File: src/rtl/branch_resolve_bht.sv
// branch_resolve_bht: EX-stage branch/jump resolution with redirect select,
// a saturating-counter branch history table and branch/mispredict counters.
module branch_resolve_bht #(
    parameter int XLEN        = 32,
    parameter int BHT_ENTRIES = 64,
    parameter int CTR_BITS    = 2,
    parameter int PERF_W      = 32
) (
    input  logic              clk,
    input  logic              rst_n,
    input  logic [XLEN-1:0]   if_pc,
    output logic              if_pred_taken,
    input  logic              ex_valid,
    input  logic              ex_stall,
    input  logic [31:0]       ex_inst,
    input  logic [XLEN-1:0]   ex_pc,
    input  logic              ex_pred_taken,
    input  logic              BrEq,
    input  logic              BrLT,
    output logic [1:0]        pc_sel,
    output logic              flush,
    output logic              ill_branch,
    output logic [PERF_W-1:0] branch_cnt,
    output logic [PERF_W-1:0] mispred_cnt
);
    localparam int IDX = $clog2(BHT_ENTRIES);
    localparam logic [CTR_BITS-1:0] CTR_MAX  = '1;
    localparam logic [CTR_BITS-1:0] CTR_INIT = CTR_MAX >> 1;

    logic [CTR_BITS-1:0] bht [BHT_ENTRIES];
    logic [6:0]          op;
    logic [2:0]          f3;
    logic                act, is_br, is_jmp, br_ill, cond, taken;
    logic [IDX-1:0]      ex_idx;
    logic [CTR_BITS-1:0] ctr, ctr_nxt;
    logic                unused_bits;

    assign op     = ex_inst[6:0];
    assign f3     = ex_inst[14:12];
    assign act    = ex_valid & ~ex_stall;
    assign is_br  = op == 7'b1100011;
    assign is_jmp = op == 7'b1101111 || op == 7'b1100111;
    assign br_ill = is_br && f3[2:1] == 2'b01;
    assign cond   = act & is_br & ~br_ill;
    // f3[2] picks the LT family, f3[0] inverts the sense
    assign taken  = f3[2] ? (BrLT ^ f3[0]) : (BrEq ^ f3[0]);

    always_comb begin
        pc_sel = !act ? 2'b00 :
                 is_jmp ? 2'b01 :
                 !cond ? 2'b00 :
                 (taken & ~ex_pred_taken) ? 2'b01 :
                 (~taken & ex_pred_taken) ? 2'b10 : 2'b00;
    end

    assign flush      = |pc_sel;
    assign ill_branch = act & br_ill;

    assign ex_idx        = ex_pc[IDX+1:2];
    assign if_pred_taken = bht[if_pc[IDX+1:2]][CTR_BITS-1];
    assign ctr           = bht[ex_idx];
    assign ctr_nxt       = taken ? ((ctr == CTR_MAX) ? ctr : ctr + 1'b1)
                                 : ((ctr == '0) ? ctr : ctr - 1'b1);

    always_ff @(posedge clk or negedge rst_n) begin
        if (!rst_n) begin
            for (int i = 0; i < BHT_ENTRIES; i++) bht[i] <= CTR_INIT;
            branch_cnt  <= '0;
            mispred_cnt <= '0;
        end else if (cond) begin
            bht[ex_idx] <= ctr_nxt;
            branch_cnt  <= branch_cnt + PERF_W'(1);
            mispred_cnt <= mispred_cnt + PERF_W'(flush);
        end
    end

    assign unused_bits = ^{if_pc[XLEN-1:IDX+2], if_pc[1:0], ex_pc[XLEN-1:IDX+2],
                           ex_pc[1:0], ex_inst[31:15], ex_inst[11:7]};
endmodule

File: config.mk
export PLATFORM = asap7
export DESIGN_NAME = branch_resolve_bht
export DESIGN_NICKNAME = d
export VERILOG_FILES = /design/src/rtl/branch_resolve_bht.sv
export SDC_FILE = /design/constraint.sdc
export NUM_CORES = 1
export LEC_CHECK = 0
export ABC_AREA = 1
export ABC_CLOCK_PERIOD_IN_PS = 380
export BUFFER_PORTS_ARGS = -buffer_cell BUFx4_ASAP7_75t_R
export CAP_MARGIN = 20
export CORE_MARGIN = 3
export CORE_UTILIZATION = 54
export CORNER = TC
export DETAILED_ROUTE_END_ITERATION = 8
export PLACE_DENSITY = 0.86
export SYNTH_ARGS = -nofsm -noshare
export SYNTH_HDL_FRONTEND = slang
export SYNTH_SLANG_ARGS = --single-unit
File: constraint.sdc
# times in ps, capacitances in fF
create_clock -name clk -period 380 [get_ports clk]
set_input_delay 76 -clock clk [delete_from_list [all_inputs] [get_ports clk]]
set_output_delay 76 -clock clk [all_outputs]
set_load 5 [all_outputs]
* Yosys cells after proc, flatten, opt, wreduce, memory -nomap -nowiden
Index checks and enable logic that the tools add are counted.
** Cells by class
- Add/subtract/negate cells :: 4
- Reductions and logical operators :: 5
- Eq/ne operators :: 5
- Magnitude comparators :: 3
- Bitwise logic cells :: 14
- Mux-type cells :: 18
** Operator list (count)
- bitwise mux 128 bit :: 1
- adder 32 x 1 -> 32 bit :: 1
- adder 32 x 1 -> 32 bit, second input constant :: 1
- two-way mux 2 bit :: 13
- binary-select mux 2 bit (select 6 bit) :: 2
- equality test 7 bit, second input constant :: 3
- greater-or-equal comparator 7 bit, second input constant :: 2
- inverter 6 -> 7 bit :: 2
- demux 2 bit (select 6 bit) :: 1
- less-than comparator 7 x 1 -> 1 bit, second input constant :: 1
- bitwise AND 1 bit :: 6
- inverter 1 bit :: 4
- adder 2 x 1 -> 2 bit, second input constant :: 1
- equality test 2 x 1 -> 1 bit, second input constant :: 1
- equality test 2 bit, second input constant :: 1
- logical AND 1 bit :: 2
- zero test 2 bit :: 1
- OR reduction 2 bit :: 1
- subtractor 2 x 1 -> 2 bit, second input constant :: 1
- bitwise XOR 1 bit :: 2
- logical OR 1 bit :: 1
- two-way mux 1 bit :: 1
** Storage, ports and cells
- Logic and storage cells :: 115
- Register bits after elaboration :: 192
- Output and inout bits :: 69
- Bits of input ports :: 103

* Logic depth before layout (Yosys ltp)
Gate-level depths: netlist of run 1.
- Depth in word-level cells :: 11
- Depth in mapped cells :: 15
- Depth with buffers taken out :: 12

* Worst setup path after synthesis of run 1
Ideal clock, no wire load.
- Path kind :: input-to-output
- Start point :: input if_pc[2]
- End point :: output if_pred_taken
- Data required time :: 304.0 ps
- Arrival time :: 318.7 ps
- Setup slack :: -14.7 ps
- Cell stages on the path :: 10
- Cell sequence :: BUFx2 > INVx1 > BUFx2 > AO21x1 > AO21x1 > AOI21x1 > AOI21x1 > OA22x2 > AO21x1 > OAI21x1
** On the way
- Cells in the longest elaborated chain, start to end :: 4
** Ends and longest elaborated chain
- from (decl) :: line 11 : input logic [XLEN-1:0] if_pc,
- inverter 6 -> 7 bit (implied by the code) :: line 60 : assign if_pred_taken = bht[if_pc[IDX+1:2]][CTR_BITS-1];
- binary-select mux 2 bit (select 6 bit) :: line 60
- two-way mux 2 bit (implied by the code) (2 in series) :: line 60
- to (decl) :: line 12 : output logic if_pred_taken,
Every way passes these cells. The select of a mux whose other input is x is not followed.

* Final worst setup path of run 1
- Start point :: register bht[97] (netlist bit)
- End point :: output if_pred_taken
** On the way
- Cells in the longest elaborated chain, start to end :: 3
** Ends and longest elaborated chain
- from (decl) :: line 30 : logic [CTR_BITS-1:0] bht [BHT_ENTRIES];
- from (signal, indexed assignment) :: line 71 : bht[ex_idx] <= ctr_nxt;
- binary-select mux 2 bit (select 6 bit) :: line 60
- two-way mux 2 bit (implied by the code) (2 in series) :: line 60
Every way passes these cells. The select of a mux whose other input is x is not followed.

==> results of run 1 <==
-- per-layer routing --
metal / track usage [%] / up-vias / share of wire, %
M7: 0 / - / 0
M6: 0 / 0 / 0
M5: 1.37 / 0 / 1.8
M4: 3.73 / 97 / 17
M3: 17.5 / 1060 / 50
M2: 18.4 / 7541 / 31
M1: - / 5020 / -
-- repair_timing --
item / 4_1_cts / 5_1_grt
endpoints found under the setup margin: 1 / 1
pin swaps: 3 / 0
endpoints found under the hold margin: 34 / 2
resized for setup: 4 / 0
hold buffers: 2 / 1
setup buffers: 6 / 0
-- state kept, by name, indices dropped and copies added, names as in the netlist --
register	flops
bht	128
branch_cnt	32
mispred_cnt	32
-- final timing paths --
kind / startpoint / to / slack, ps / cells after the start
worst max-delay path: bht[97]$_DFFE_PN0P_ / if_pred_taken / -33 / 8
worst min-delay path: rst_n / bht[61]$_DFFE_PN0P_ / 14 / 3
worst max register to register: bht[103]$_DFFE_PN0P_ / bht[28]$_DFFE_PN1P_ / 30 / 11
worst min register to register: branch_cnt[5]$_DFFE_PN0P_ / branch_cnt[5]$_DFFE_PN0P_ / 58 / 1
max in group asynchronous: rst_n / bht[108]$_DFFE_PN1P_ / 222 / 4
min in group clk: ex_pc[7] / bht[63]$_DFFE_PN0P_ / 42 / 4
-- placed cells by master (no fill, tap or decap), drive strengths merged --
master,instances
NOR3,7
AO31,2
AND2,34
OA21,53
OR5,2
AOI21,31
NAND2,155
AND5,12
OR3,10
BUF,236
DFFASRHQN,192
AND4,17
AO21,158
INV,175
AND3,61
OA22,3
OAI21,150
TIEHI,192
NAND3,16
AOI22,21
OAI22,4
OR4,13
XOR2,49
CKINVDC,8
NOR2,130
-- worst reg2reg max path: cells and delay by family, from the launching register on --
kind                   cells  stage delay, ps
DFF                        1              65
AOI/OAI and AO/OA          5             128
buffers and inverters      2              58
and+or+nand+nor            4              72
-- power by group through the flow --
| stage | sequential [uW] | combinational, uW | clock (uW) |
|---|---|---|---|
| floorplan | 459 | 185 | 0 |
| global placement | 459 | 211 | 0 |
| detailed placement | 459 | 213 | 0 |
| CTS | 446 | 214 | 499 |
| global route | 445 | 225 | 518 |
| finish | 445 | 216 | 499 |
-- cells by family after synthesis --
family          share of synthesized area [%]
compound gates                           24.2
flops                                    39.3
buf+inv                                  9.00
other cells                            0.0236
simple gates                             23.2
xor+xnor                                 4.24
-- area by class of cell --
cell class | count | share of cell area [%]
clock buffers | 18 | 1.62
flip-flops and latches | 192 | 33.4
well taps | 134 | 1.79
clock inverters | 14 | 1.58
multi-input cells | 928 | 43.9
tie cells | 192 | 3.85
repair buffers | 218 | 10.4
inverters | 169 | 3.45
-- stage by stage --
stage | instances | setup slack [ps] | hold slack [ps] | cell area (um2) | total power (uW)
2_1_floorplan | 1560 | 2.78 | 49.3 | 194 | 643
3_3_place_gp | 1824 | -35.5 | 57.9 | 210 | 670
3_5_place_dp | 1824 | -39.1 | 59.4 | 210 | 672
4_1_cts | 1864 | -31.7 | 0.165 | 218 | 1160
5_1_grt | 1865 | -45.4 | 11.9 | 218 | 1190
6_report | 1865 | -33.1 | 14.1 | 218 | 1160
==> run summary, run 1 <==
Status = complete, but fails checks
Failing checks = setup timing
DRT Pass-1 Iters = 4
CP cell instances = AO21x1 > AO21x1 > AO21x1 > AO21x1 > AO21x1 > AO21x1 > OAI21x1 > BUFx6f
Post-synth top area cell = DFFASRHQNx1
Multi-input gate area in the final layout = 95.8 um2
Worst endpoint required time = 304 ps
Period minus WS final = 413 ps
Cell Int Power = 743 uW
CP max FO = 2
Die Wd = 24.5 um
Core ar. = 334 um2
Pwr dens = 5320 mW/mm2
Worst Hold Class = in2async
FF/Latch Area = 72.8 um2
First-pass GRT wire length = 6720 um
Via count = 13700
Fmax = 2420 MHz
Clock Tree Root = BUFx4
Final count of hold timing violations = 0
Peak per-stage delay on the critical path = 67 ps
# diodes = 0
DP HPWL = 3220 um
Via density = 7.36
# H-tree levels = 4
M3 WL = 2150 um
Maximum clock path buffer count = 2
Critical-path top delay cell = DFFASRHQNx1
Max Cap Viol = 0
Placer Congestion = 0.593
Most used cell, CP = AO21x1
Synthesized instance count = 1369
Wirelength per Cell = 2.29 um
IO Count = 172
Top-count cell post-synth = DFFASRHQNx1
Slew Limit Fails = 0
Sink Count = 192
Worst IR Drop VDD = 2.73 mV
Worst Path Arrival = 337 ps
Die area = 602 um2
Worst Setup End Kind = output pin
Total congestion overflow = 0
Antenna-violating nets left = 0
Slew headroom = 57.2%
Synthesized area per cell = 0.135 um2
Skew final = 8.82 ps
DR iter-0 viols = 292
Die H = 24.5 um
Cell area after synthesis = 185 um2
Clk slew on worst S/H paths = 22 ps
Gr usage total = 8.47%
Synth cell types = 36
Number of remaining DRC errors = 0
Starting Density = 55.5%
WL M4 = 705 um
CP delay by family, top = compound AO/OA/AOI/OAI gates
Worst Path Buf+Inv = 1
Crit path launch type = flop
Setup violators final = 1
Sw Share = 35.9%
P_sw = 417 uW
Tightest Pin Transition = 137 ps
Clk pwr share = 43.0%
Tcrit/Tclk final = 109%
RSZ-0062 raised after global routing = yes
Sequential power share = 38.4%
Post-route setup TNS = -33.1 ps
Final net count = 1821
Syn. warnings = 1
Row cnt = 67
PortBufs = 97
Wire length on M2 = 1330 um
Ys flop type = DFFASRHQNx1
Logic pwr share = 18.6%
Worst skew pair latency = 92 ps
Synth top area share = 39.3%
Pin count of the biggest net entering global routing = 58
Post-synth ARST share = 100%
CTS Buf Count = 17
Fill cell count = 1563
Synth Register Bits = 192
Leak = 0.186 uW
Register area share after synthesis = 39.3%
Vias in the first global route = 12700
CTS tree = done
Ranking of synthesized cells by area = DFFASRHQNx1, OAI21x1, AO21x1, NAND2x1, NOR2x1
Final worst-path setup slack = -33.1 ps
WL final = 4260 um
Share of cells above drive strength 1 = 23.4%
Crit Path Class = reg2out
Area growth syn-to-layout = 17.7%
Core Util, Final = 65.3%
Synth cell count leaders = DFFASRHQNx1, INVx1, AO21x1, NAND2x1, OAI21x1
(Power assumes the default switching activity.)
==> inputs of run 2 (changes only) <==
--- a/config.mk
+++ b/config.mk
@@ -5,12 +5,11 @@
 export SDC_FILE = /design/constraint.sdc
 export NUM_CORES = 1
 export LEC_CHECK = 0
-export ABC_AREA = 1
 export ABC_CLOCK_PERIOD_IN_PS = 380
 export BUFFER_PORTS_ARGS = -buffer_cell BUFx4_ASAP7_75t_R
 export CAP_MARGIN = 20
 export CORE_MARGIN = 3
-export CORE_UTILIZATION = 54
+export CORE_UTILIZATION = 53
 export CORNER = TC
 export DETAILED_ROUTE_END_ITERATION = 8
 export PLACE_DENSITY = 0.86
==> run 2 against run 1 <==
Effect of this change: the run still ends with setup timing unresolved; worst hold slack got worse by 8.0 ps; sequential power is essentially flat; design area fell by 7.6%; flip-flop and latch count unchanged; clock power shrank 9.0%; utilization rose by 1.4 points; critical path depth unchanged; combinational power is 15% lower; global-route usage barely moved; synthesized cell count down 15%; largest power group unchanged; largest cell class unchanged.
==> run summary, run 2 <==
Status = complete, but fails checks (unchanged)
Failing checks = setup timing (unchanged)
Top-count cell post-synth = DFFASRHQNx1 (unchanged)
Crit path launch type = flop (unchanged)
Die H = 23.6 um (was 24.5 um)
Cell area after synthesis = 163 um2 (was 185 um2)
Synthesized area per cell = 0.141 um2 (was 0.135 um2)
Worst endpoint required time = 304 ps (about the same)
Pin count of the biggest net entering global routing = 58 (unchanged)
Synth top area share = 44.5% (was 39.3%)
Synth cell types = 35 (was 36)
CTS tree = done (unchanged)
Starting Density = 54.1% (was 55.5%)
CP max FO = 2 (unchanged)
Post-synth ARST share = 100% (unchanged)
Peak per-stage delay on the critical path = 63 ps (was 67 ps)
Via count = 12400 (was 13700)
Slew headroom = 54.4% (was 57.2%)
CTS Buf Count = 17 (unchanged)
Synth Register Bits = 192 (unchanged)
Period minus WS final = 455 ps (was 413 ps)
Row cnt = 64 (was 67)
Pwr dens = 5370 mW/mm2 (was 5320 mW/mm2)
Vias in the first global route = 11400 (was 12700)
Syn. warnings = 1 (unchanged)
Skew final = 7.25 ps (was 8.82 ps)
Core ar. = 302 um2 (was 334 um2)
Synthesized instance count = 1162 (was 1369)
Final Non-Filler Cells = 1693 (was 1865)
Clock Tree Root = BUFx4 (unchanged)
Design area = 202 um2 (was 218 um2)
# H-tree levels = 4 (unchanged)
Tcrit/Tclk final = 120% (was 109%)
Clk slew on worst S/H paths = 17 ps (was 22 ps)
Via density = 7.33 (was 7.36)
Most used cell, CP = OA211x2 (was AO21x1)
DRT Pass-1 Iters = 4 (unchanged)
Post-synth top area cell = DFFASRHQNx1 (unchanged)
M3 WL = 2020 um (was 2150 um)
Final worst-path setup slack = -75.5 ps (was -33.1 ps)
Die Wd = 23.6 um (was 24.5 um)
Number of remaining DRC errors = 0 (unchanged)
Crit Path Class = reg2out (unchanged)
CP cell instances = NAND2x1 > OA211x2 > OR3x1 > OA211x2 > OR3x1 > OA211x2 > AO21x2 > BUFx6f (was AO21x1 > AO21x1 > AO21x1 > AO21x1 > AO21x1 > AO21x1 > OAI21x1 > BUFx6f)
Total power = 1080 uW (was 1160 uW)
Share of cells above drive strength 1 = 38.5% (was 23.4%)
Worst Setup End Kind = output pin (unchanged)
Setup violators final = 1 (unchanged)
Worst skew pair latency = 89 ps (was 92 ps)
Post-Place Cell Area = 195 um2 (was 210 um2)
Area growth syn-to-layout = 23.4% (was 17.7%)
Ranking of synthesized cells by area = DFFASRHQNx1, NAND2x1, OA21x2, XNOR2x2, INVx1 (was DFFASRHQNx1, OAI21x1, AO21x1, NAND2x1, NOR2x1)
DR iter-0 viols = 226 (was 292)
Register area share after synthesis = 44.5% (was 39.3%)
Largest Register = bht (unchanged)
Placed Cells = 1653 (was 1824)
WL M4 = 640 um (was 705 um)
Max layer used = M5 (unchanged)
Top Registers = bht: 128 flops, branch_cnt: 32 flops, mispred_cnt: 32 flops (unchanged)
Leak = 0.186 uW (about the same)
Max Cap Viol = 0 (unchanged)
Sink Count = 192 (unchanged)
PortBufs = 97 (unchanged)
Worst Hold Class = in2async (unchanged)
Slew Limit Fails = 0 (unchanged)
IO Count = 172 (unchanged)
Total congestion overflow = 0 (unchanged)
Wirelength per Cell = 2.35 um (was 2.29 um)
Critical-path top delay cell = DFFASRHQNx1 (unchanged)
Antenna-violating nets left = 0 (unchanged)
Final net count = 1656 (was 1821)
Final count of hold timing violations = 0 (unchanged)
First-pass GRT wire length = 6100 um (was 6720 um)
DP HPWL = 3020 um (was 3220 um)
Hold Slack = 6.15 ps (was 14.1 ps)
Fmax = 2200 MHz (was 2420 MHz)
Worst IR Drop VDD = 2.92 mV (was 2.73 mV)
Ys flop type = DFFASRHQNx1 (unchanged)
WL final = 3980 um (was 4260 um)
RSZ-0062 raised after global routing = yes (unchanged)
Gr usage total = 8.46% (was 8.47%)
Most frequent cells in the layout = DFFASRHQNx1, TIEHIx1, NAND2x1 (was DFFASRHQNx1, TIEHIx1, INVx1)
Max reg flops = 128 (unchanged)
# diodes = 0 (unchanged)
Synth cell count leaders = DFFASRHQNx1, NAND2x1, OA21x2, INVx1, BUFx2 (was DFFASRHQNx1, INVx1, AO21x1, NAND2x1, OAI21x1)
Maximum clock path buffer count = 2 (unchanged)
Wire length on M2 = 1250 um (was 1330 um)
Worst Path Arrival = 379 ps (was 337 ps)
Tightest Pin Transition = 146 ps (was 137 ps)
Placer Congestion = 0.599 (was 0.593)
Die area = 555 um2 (was 602 um2)
Post-route setup TNS = -75.5 ps (was -33.1 ps)
[run 2: cell count changes after synthesis, moves of 39 or more]
cell     before  now
OR3x1        10   54
OA211x2       0   44
XOR2x2       49    1
XNOR2x2       0   55
AND3x1       60   21
OAI21x1     150    5
OA21x2       53  141
AO21x1      158   55
NOR2x1      128   30
[run 2: per-layer routing]
| metal | GRT usage, % | vias up |
|---|---|---|
| M7 | 0 | - |
| M6 | 0 | 0 |
| M5 | 1.28 | 0 |
| M4 | 4.08 | 69 |
| M3 | 17.6 | 965 |
| M2 | 18.1 | 6845 |
| M1 | - | 4533 |
[run 2: final cells by class]
class / instances / area [um2]
fillers: 1497 / 101
multi-input cells: 775 / 81.0
flip-flops and latches: 192 / 72.8
repair buffers: 244 / 24.4
tie cells: 192 / 8.40
inverters: 131 / 5.80
clock buffers: 22 / 3.97
well taps: 128 / 3.73
clock inverters: 9 / 1.52
[run 2: final timing paths]
kind                                                 start                          end  slack (ps)  depth (start not counted)
min in group clk                branch_cnt[31]$_DFFE_PN0P_   branch_cnt[31]$_DFFE_PN0P_          65                          2
worst min-delay path                                 rst_n          bht[33]$_DFFE_PN0P_           6                          2
worst min register to register  branch_cnt[31]$_DFFE_PN0P_   branch_cnt[31]$_DFFE_PN0P_          65                          2
worst max-delay path                  bht[121]$_DFFE_PN0P_                if_pred_taken         -75                          8
worst max register to register   branch_cnt[4]$_DFFE_PN0P_   branch_cnt[31]$_DFFE_PN0P_           6                          7
max in group asynchronous                            rst_n  mispred_cnt[16]$_DFFE_PN0P_         205                          4
[run 2: stage by stage]
step,setup WS (ps),utilization [%]
3_5_place_dp,-62.8,64.6
2_1_floorplan,-58.7,-
5_1_grt,-86.0,66.7
3_3_place_gp,-62.0,64.6
6_report,-75.5,66.7
4_1_cts,-77.0,66.5
[run 2: report_power, final]
group,switching [uW],internal [uW]
sequential,0.902,446
clock,229,225
combinational,112,70.2
[run 2: logic make-up (layout without fill, tap and decap cells)]
logic type	count (synthesis)	after routing	share of synthesized area (%)
xor+xnor	57	57	5.60
other cells	1	192	0.0268
buf+inv	194	406	6.33
simple gates	421	421	23.6
compound gates	295	295	19.8
flops	192	192	44.5
fa+ha+maj	2	2	0.161
[run 2: what timing repair did]
| item | 4_1_cts | 5_1_grt |
|---|---|---|
| resized for setup | 3 | 0 |
| pin swaps | 5 | 6 |
| hold buffers | 1 | 0 |
| endpoints found under the setup margin | 2 | 7 |
| setup buffers | 3 | 5 |
| endpoints found under the hold margin | 19 | 0 |
[run 2: critical path, delay by kind of cell, from the launching register on]
kind / cells / cell delay (ps)
AO/OA/AOI/OAI: 4 / 135
AND/OR/NAND/NOR: 3 / 73
buffers and inverters: 1 / 20
flip-flops: 1 / 63
